**src/rtl/delay_select_serializer.sv**
```systemverilog
// -----------------------------------------------------------------------------
// delay_select_serializer
//
// Upstream feeder for the 5 ns pulse-shift stage. It packs two 5-bit delay
// codes into the 10-bit frame W = {DelayY, DelayX}. The frame goes out LSB
// first on outData, and outDataClock is derived by dividing Clock. A frame
// requested while one is in flight is held in a one-deep pending buffer,
// where the latest request wins. Done pulses for one cycle at the end of
// every frame.
//
// Parameters:
//   CLK_DIV     system clocks per half-period of outDataClock (1..255)
//   GAP_CYCLES  idle clocks after the last serial clock falls, before Done
//               (1..255)
//
// Ports:
//   Clock         in   system clock, rising edge
//   Reset         in   asynchronous active-high reset
//   DelayX[4:0]   in   X-group code, frame bits [4:0]
//   DelayY[4:0]   in   Y-group code, frame bits [9:5]
//   Load          in   single-cycle transmit request
//   outDataClock  out  serial clock; the shift stage samples on its rise
//   outData       out  serial data
//   Busy          out  frame in flight
//   Pending       out  queued frame waiting
//   Done          out  one-cycle end-of-frame strobe
//
// Optional feature: define DELAY_SER_SKIP_UNCHANGED_EN to suppress
// retransmission of a word equal to the last fully sent one. In that case
// only a Done pulse is produced.
// -----------------------------------------------------------------------------
module delay_select_serializer #(
  parameter int unsigned CLK_DIV    = 4,
  parameter int unsigned GAP_CYCLES = 2
) (
  input  logic       Clock,
  input  logic       Reset,
  input  logic [4:0] DelayX,
  input  logic [4:0] DelayY,
  input  logic       Load,
  output logic       outDataClock,
  output logic       outData,
  output logic       Busy,
  output logic       Pending,
  output logic       Done
);

  typedef enum logic [1:0] {IDLE, LOW, HIGH, GAP} state_t;

  localparam logic [7:0] DIV_LAST = 8'(CLK_DIV - 1);
  localparam logic [7:0] GAP_LAST = 8'(GAP_CYCLES - 1);

  state_t     state_q, state_d;
  logic [9:0] word_q, word_d;
  logic [9:0] pend_word_q, pend_word_d;
  logic       pend_q, pend_d;
  logic [7:0] cnt_q, cnt_d;
  logic [3:0] bit_q, bit_d;
  logic       sclk_q, sclk_d;
  logic       sdata_q, sdata_d;
  logic       busy_q, busy_d;
  logic       done_q, done_d;
  logic [9:0] load_word;
  logic [9:0] start_word;

`ifdef DELAY_SER_SKIP_UNCHANGED_EN
  logic [9:0] last_q, last_d;
  logic       last_vld_q, last_vld_d;
`endif

  assign load_word = {DelayY, DelayX};

  always_ff @(posedge Clock or posedge Reset) begin
    if (Reset) begin
      state_q     <= IDLE;
      word_q      <= '0;
      pend_word_q <= '0;
      pend_q      <= 1'b0;
      cnt_q       <= '0;
      bit_q       <= '0;
      sclk_q      <= 1'b0;
      sdata_q     <= 1'b0;
      busy_q      <= 1'b0;
      done_q      <= 1'b0;
`ifdef DELAY_SER_SKIP_UNCHANGED_EN
      last_q      <= '0;
      last_vld_q  <= 1'b0;
`endif
    end else begin
      state_q     <= state_d;
      word_q      <= word_d;
      pend_word_q <= pend_word_d;
      pend_q      <= pend_d;
      cnt_q       <= cnt_d;
      bit_q       <= bit_d;
      sclk_q      <= sclk_d;
      sdata_q     <= sdata_d;
      busy_q      <= busy_d;
      done_q      <= done_d;
`ifdef DELAY_SER_SKIP_UNCHANGED_EN
      last_q      <= last_d;
      last_vld_q  <= last_vld_d;
`endif
    end
  end

  always_comb begin
    state_d     = state_q;
    word_d      = word_q;
    pend_word_d = pend_word_q;
    pend_d      = pend_q;
    cnt_d       = cnt_q;
    bit_d       = bit_q;
    done_d      = 1'b0;
    start_word  = load_word;
`ifdef DELAY_SER_SKIP_UNCHANGED_EN
    last_d      = last_q;
    last_vld_d  = last_vld_q;
`endif

    // Requests arriving mid-frame are queued; the newest one replaces the old.
    if (Load && (state_q != IDLE)) begin
      pend_word_d = load_word;
      pend_d      = 1'b1;
    end

    case (state_q)
      IDLE: begin
        if (Load || pend_q) begin
          // Fresh inputs take priority over a queued word.
          start_word = Load ? load_word : pend_word_q;
          pend_d     = 1'b0;
          word_d     = start_word;
          bit_d      = '0;
          cnt_d      = '0;
`ifdef DELAY_SER_SKIP_UNCHANGED_EN
          if (last_vld_q && (start_word == last_q)) begin
            done_d = 1'b1;
          end else begin
            state_d = LOW;
          end
`else
          state_d = LOW;
`endif
        end
      end
      LOW: begin
        if (cnt_q == DIV_LAST) begin
          cnt_d   = '0;
          state_d = HIGH;
        end else begin
          cnt_d = cnt_q + 8'd1;
        end
      end
      HIGH: begin
        if (cnt_q == DIV_LAST) begin
          cnt_d = '0;
          if (bit_q == 4'd9) begin
            state_d = GAP;
          end else begin
            bit_d   = bit_q + 4'd1;
            state_d = LOW;
          end
        end else begin
          cnt_d = cnt_q + 8'd1;
        end
      end
      GAP: begin
        if (cnt_q == GAP_LAST) begin
          cnt_d   = '0;
          done_d  = 1'b1;
          state_d = IDLE;
`ifdef DELAY_SER_SKIP_UNCHANGED_EN
          last_d     = word_q;
          last_vld_d = 1'b1;
`endif
        end else begin
          cnt_d = cnt_q + 8'd1;
        end
      end
      default: state_d = IDLE;
    endcase

    // Outputs are registered from the next state, so they carry no decode
    // glitches but keep the same timing as the state itself.
    sclk_d  = (state_d == HIGH);
    sdata_d = ((state_d == LOW) || (state_d == HIGH)) ? word_d[bit_d] : 1'b0;
    busy_d  = (state_d != IDLE);
  end

  assign outDataClock = sclk_q;
  assign outData      = sdata_q;
  assign Busy         = busy_q;
  assign Pending      = pend_q;
  assign Done         = done_q;

endmodule

```
**config.mk**
```make
export PLATFORM = asap7
export DESIGN_NAME = delay_select_serializer
export DESIGN_NICKNAME = d
export VERILOG_FILES = /design/src/rtl/delay_select_serializer.sv
export SDC_FILE = /design/constraint.sdc
export NUM_CORES = 1
export LEC_CHECK = 0
export ABC_AREA = 1
export BUFFER_PORTS_ARGS = -buffer_cell BUFx2_ASAP7_75t_R
export CAP_MARGIN = 15
export CORE_MARGIN = 2
export CORE_UTILIZATION = 32
export CORNER = WC
export DETAILED_ROUTE_END_ITERATION = 7
export PLACE_DENSITY_LB_ADDON = 0.08
export SLEW_MARGIN = 40
export SYNTH_ARGS = -nofsm -noshare
export SYNTH_HDL_FRONTEND = slang
export SYNTH_SLANG_ARGS = --single-unit
```
**constraint.sdc**
```tcl
# times in ps, capacitances in fF
create_clock -name Clock -period 535 [get_ports Clock]
set_input_delay 107 -clock Clock [delete_from_list [all_inputs] [get_ports Clock]]
set_output_delay 107 -clock Clock [all_outputs]
set_load 5 [all_outputs]
```
==> results.yml, run 1 <==
run_status:
  outcome: "completed"
sta:
  setup_violations: 0
  worst_slew_pin_slew_ps: 142
  setup_ws_ps: 37.9
  finalMaxSlewViolations: 0
  post-route-min-period_ps: 497
  timing.final.crit_share: 0.929
  finalHoldViolations: 0
  finalClockSkew_ps: 9.75
  finalSetupTns_ps: 0
  max_slew_margin: 0.557
  top_achievable_clock_speed_mhz: 2010
  setup_repair_after_global_routing_missed_its_margin: "no"
synth:
  netlist_area_um2: 36.0
  synth_cells: 264
  ys_seq_area_frac: 0.411
  yosysUniqueCellTypes: 31
  ys_seq_elements: 39
  synth_compound_area_frac: 0.201
  yosys_warnings: 1
  synthXorXnorAreaFrac: 0.0267
  synth-simple-area-share: 0.275
  share_of_synthesized_cell_area_in_full_adder_half_adder_and_majority_cells: 0
  synth.avg_cell_area_um2: 0.136
  largest_family_of_logic_cells_by_synthesized_area: "simple AND/OR/NAND/NOR gates"
grt:
  globalRoute.totalOverflow: 0
  wire_length_of_the_first_global_routing_pass_um: 1010
  grt_start_max_net_pins: 39
  grtUsageTotal: 0.0369
  number_of_global_route_vias_before_repair: 2049
min_path:
  hold_crit_class: "input pin to asynchronous set/reset pin"
floorplan:
  die_width_um: 14.6
  floorplan.initialDensity: 0.333
  design.portCount: 18
  placement_rows: 38
  core_region_area_um2: 108
  floorplan.die_area_um2: 213
  vertical_die_dimension_um: 14.6
worst_setup_path:
  setup.worst_path.start_class: "flop"
  data_arrival_time_at_the_worst_slack_endpoint_ps: 552
  timing.reg2reg.worst_path_depth: 10
  category_of_the_most_critical_setup_path: "flop to flop"
  timing.reg2reg.setup_slack_ps: 38
  rr_endpoint: "outData"
  critPathRequiredTime_ps: 590
  critPathCaptureType: "flop"
  rr_startpoint: "cnt_q[1]"
  critPathMaxFanout: 7
layout:
  syn_to_final_growth_pct: 16.5
  finalNetCount: 339
  layout_common_cells: "DFFASRHQNx1_ASAP7_75t_R, TIEHIx1_ASAP7_75t_R, INVx1_ASAP7_75t_R, BUFx2_ASAP7_75t_R, NOR2x1_ASAP7_75t_R"
  area_of_all_placed_cells_without_fillers_um2: 41.9
  drive_above_1_share: 0.330
  n_antenna_cell: 0
routing:
  antenna_violating_nets_post_route: 0
  detailroute.wirelength.m4_um: 33
  route.detailed.vias_per_inst: 5.36
  drt_iter0_drcs: 32
  first_pass_iters: 2
  route.detailed.wl_per_inst_um: 1.48
  detail_route.wirelength_um: 598
  drc_errors: 0
  top_signal_layer_used: "M5"
  routed-via-count: 2162
  wl_m3_um: 287
  route.layer.m2.wl_um: 260
placement:
  port_buffers: 17
  dp_hpwl_um: 469
  postPlaceCellArea_um2: 40.7
  dp_slack_ps: 44.8
  place.gp.congestion: 0.544
clocking:
  clk_root_buffer_cell: "BUFx2_ASAP7_75t_R"
  post-cts-setup-buffers: 0
  clock-sinks: 39
  cts_hold_buffers: 0
  postCtsResizedCells: 0
  insertion_delay_ps: 83
  cts_htree_levels: 2
  total_clock_buffers_created_by_cts: 5
  path_clk_slew_ps: 56
  cts.path.max_buffers: 2
  tritoncts_clock_tree: "built"
flow_run:
  timing.max_cap.violations: 0
power_and_ir_drop:
  ir_worst_vdd_uv: 2070
  static-leakage-power_uw: 0.397
  power_density_mw_per_mm2: 8500
how the worst max path moves through the flow:
stage                     cells past startpoint  startpoint  slack, ps       to
after floorplan                              10    cnt_q[1]         71  outData
after global placement                       10    cnt_q[1]         50  outData
after detailed placement                     10    cnt_q[1]         45  outData
after CTS                                    10    cnt_q[1]         33  outData
after global routing                         10    cnt_q[1]         17  outData
final                                        10    cnt_q[1]         38  outData
power by group:
part           internal, uW  switching [uW]
combinational          87.5             112
sequential             98.0            19.1
clock                  15.8            22.9
total                   201             154
per-layer routing:
layer | up-vias | global-route usage
M1 | 906 | -
M2 | 1202 | 0.0778
M3 | 42 | 0.0742
M4 | 12 | 0.0168
M5 | 0 | 0.0110
M6 | 0 | 0
M7 | - | 0
state kept, by name, indices dropped and copies added (netlist names):
register / count
bit_q: 4
outData: 1
Done: 1
pend_word_q: 10
word_q: 10
Busy: 1
cnt_q: 8
Pending: 1
state_q: 2
outDataClock: 1
area by class of cell:
type	count	area, um^2
Fill cell	569	66.1
Tap cell	76	2.22
Clock inverter	1	0.0875
Clock buffer	7	0.642
Timing Repair Buffer	28	2.33
Inverter	41	2.06
Sequential cell	39	14.8
Multi-Input combinational cell	172	18.1
Tie cell	39	1.71
logic make-up (layout without fill, tap and decap cells):
family | Yosys count | after routing
other | 1 | 39
buffers and inverters | 52 | 77
xor gates and xnor gates | 6 | 6
AOI/OAI and AO/OA | 70 | 70
DFF | 39 | 39
and+or+nand+nor | 96 | 96
synthesized netlist by cell type, drive strengths merged:
cell type	number	area [um^2]
AO32	1	0.117
NOR3	2	0.321
NAND2	39	3.99
NOR2	35	3.35
BUF	11	1.05
OA211	1	0.117
DFFASRHQN	39	14.8
OA21	22	2.25
NAND3	4	0.773
AOI21	13	1.52
AND3	2	0.204
OR3	1	0.0875
XNOR2	1	0.160
OR2	1	0.0875
OAI21	10	1.17
INV	41	2.03
TIEHI	1	0.0437
AND2	11	0.962
XOR2	5	0.802
AND4	1	0.117
AO21	23	2.06
through the flow:
step | util | total power [uW] | hold WS [ps] | cells
global placement | 0.377 | 321 | 102 | 393
CTS | 0.384 | 361 | 41.7 | 401
detailed placement | 0.377 | 321 | 102 | 393
global route | 0.388 | 375 | 8.83 | 403
finish | 0.388 | 356 | 21.8 | 403
floorplan | - | 306 | 99.9 | 302
worst max-delay path, cell delays in order, from the launching register on:
cell	delay (ps)
DFFASRHQNx1_ASAP7_75t_R	139
NOR2x1_ASAP7_75t_R	56
NAND2x2_ASAP7_75t_R	28
NOR2x2_ASAP7_75t_R	38
OAI21x1_ASAP7_75t_R	24
OAI21x1_ASAP7_75t_R	55
AND2x2_ASAP7_75t_R	49
OAI21x1_ASAP7_75t_R	19
NAND2x2_ASAP7_75t_R	27
NAND2x2_ASAP7_75t_R	17
NOR2x2_ASAP7_75t_R	14
Power figures use the tool's default switching activity.
==> run 2: changes to the inputs <==
--- a/config.mk
+++ b/config.mk
@@ -9,7 +9,7 @@
 export BUFFER_PORTS_ARGS = -buffer_cell BUFx2_ASAP7_75t_R
 export CAP_MARGIN = 15
 export CORE_MARGIN = 2
-export CORE_UTILIZATION = 32
+export CORE_UTILIZATION = 30
 export CORNER = WC
 export DETAILED_ROUTE_END_ITERATION = 7
 export PLACE_DENSITY_LB_ADDON = 0.08
==> results.yml, run 2 (synthesis results as in run 1) <==
run_status:
  outcome: "completed"
sta:
  hold_slack_ps: 48.0
  top_achievable_clock_speed_mhz: 2010
  finalSetupTns_ps: 0
  post-route-min-period_ps: 498
  finalClockSkew_ps: 6.44
  setup_ws_ps: 37.0
  timing.final.crit_share: 0.931
  setup_repair_after_global_routing_missed_its_margin: "no"
  setup_violations: 0
  finalHoldViolations: 0
  finalMaxSlewViolations: 0
  worst_slew_pin_slew_ps: 143
  max_slew_margin: 0.553
grt:
  globalRoute.totalOverflow: 0
  grt_start_max_net_pins: 22
  number_of_global_route_vias_before_repair: 2122
  wire_length_of_the_first_global_routing_pass_um: 1020
  grtUsageTotal: 0.0350
power_and_ir_drop:
  static-leakage-power_uw: 0.389
  power.switching_uw: 156
  clock_power_share: 0.122
  power_switching_share: 0.432
  cell_internal_pwr_uw: 204
  power.share.combinational: 0.549
  power_density_mw_per_mm2: 8670
  seq_power_share: 0.328
  ir_worst_vdd_uv: 2020
floorplan:
  floorplan.die_area_um2: 224
  design.portCount: 18
  floorplan.initialDensity: 0.315
  core_region_area_um2: 114
  die_width_um: 15.0
  placement_rows: 39
  vertical_die_dimension_um: 15.0
routing:
  route.detailed.wl_per_inst_um: 1.54
  detail_route.wirelength_um: 618
  route.detailed.vias_per_inst: 5.47
  drc_errors: 0
  routed-via-count: 2195
  antenna_violating_nets_post_route: 0
  drt_iter0_drcs: 41
  first_pass_iters: 2
clocking:
  total_clock_buffers_created_by_cts: 5
  clock-sinks: 39
  post-cts-setup-buffers: 0
  insertion_delay_ps: 83
  clk_root_buffer_cell: "BUFx4_ASAP7_75t_R"
  tritoncts_clock_tree: "built"
  cts_htree_levels: 2
  path_clk_slew_ps: 39
  cts_hold_buffers: 0
  postCtsResizedCells: 0
  cts.path.max_buffers: 2
worst_setup_path:
  critPathMaxFanout: 7
  critPathCaptureType: "flop"
  category_of_the_most_critical_setup_path: "flop to flop"
  critPathRequiredTime_ps: 589
  timing.reg2reg.setup_slack_ps: 37
  critPathLaunch: "cnt_q[1]"
  data_arrival_time_at_the_worst_slack_endpoint_ps: 552
  setup.worst_path.start_class: "flop"
  rr_endpoint: "outData"
  timing.reg2reg.worst_path_depth: 10
  rr_startpoint: "cnt_q[1]"
flow_run:
  timing.max_cap.violations: 0
layout:
  reg.largest.list: "pend_word_q x10, word_q x10, cnt_q x8"
  finalNetCount: 335
  layout_common_cells: "DFFASRHQNx1_ASAP7_75t_R, TIEHIx1_ASAP7_75t_R, INVx1_ASAP7_75t_R, NOR2x1_ASAP7_75t_R, NAND2x1_ASAP7_75t_R"
  drive_above_1_share: 0.322
  n_antenna_cell: 0
  syn_to_final_growth_pct: 15.4
placement:
  dp_hpwl_um: 478
  port_buffers: 17
  dp_slack_ps: 37.8
  place.gp.congestion: 0.528
min_path:
  hold_crit_class: "input pin to asynchronous set/reset pin"
## run 2: changes by cell type in the layout (fill, tap and decap cells not counted), moves of 2 or more
cell                change
BUFx2_ASAP7_75t_R      -10
BUFx3_ASAP7_75t_R       +2
BUFx10_ASAP7_75t_R      -2
BUFx4_ASAP7_75t_R       +5
## run 2: final cells by class
class | instances | area (um^2)
sequential | 39 | 14.8
timing repair buffer | 24 | 1.78
tie | 39 | 1.71
fill | 577 | 72.8
clock inverter | 2 | 0.190
multi-input combinational | 172 | 18.1
clock buffer | 6 | 0.685
tap | 78 | 2.27
inverter | 41 | 2.04
## run 2: worst max path at each step
stage,end,slack (ps)
2_1_floorplan,outData,71
3_5_place_dp,outData,38
4_1_cts,outData,29
5_1_grt,outData,12
3_3_place_gp,outData,42
6_report,outData,37
## run 2: worst max-delay path, cell delays in order (launching register included)
cell	delay [ps]
DFFASRHQNx1_ASAP7_75t_R	134
NOR2x1_ASAP7_75t_R	56
NAND2x2_ASAP7_75t_R	28
NOR2x2_ASAP7_75t_R	39
OAI21x1_ASAP7_75t_R	25
OAI21x1_ASAP7_75t_R	56
AND2x2_ASAP7_75t_R	50
OAI21x1_ASAP7_75t_R	19
NAND2x2_ASAP7_75t_R	27
NAND2x2_ASAP7_75t_R	18
NOR2x2_ASAP7_75t_R	14
## run 2: power by group through the flow
| stage | Clock (uW) | Sequential, uW | Combinational [uW] |
|---|---|---|---|
| 2_1_floorplan | 0 | 117 | 189 |
| 3_3_place_gp | 0 | 120 | 201 |
| 3_5_place_dp | 0 | 120 | 200 |
| 4_1_cts | 45.9 | 118 | 201 |
| 5_1_grt | 48.0 | 120 | 210 |
| 6_report | 44.0 | 118 | 198 |
## run 2: per-stage QoR
| stage | power [uW] | util | area [um^2] | std cells |
|---|---|---|---|---|
| global placement | 321 | 0.356 | 40.7 | 393 |
| global route | 378 | 0.363 | 41.5 | 401 |
| finish | 360 | 0.363 | 41.5 | 401 |
| detailed placement | 320 | 0.356 | 40.7 | 393 |
| CTS | 365 | 0.363 | 41.5 | 401 |
| floorplan | 306 | - | 37.6 | 302 |
## run 2: metal layers
layer | global-route usage | vias up | wire length (um)
M3 | 0.0699 | 45 | 305
M1 | - | 898 | -
M6 | 0 | 0 | 0
M4 | 0.0158 | 11 | 33
M2 | 0.0751 | 1241 | 266
M5 | 0.00977 | 0 | 14
M7 | 0 | - | 0
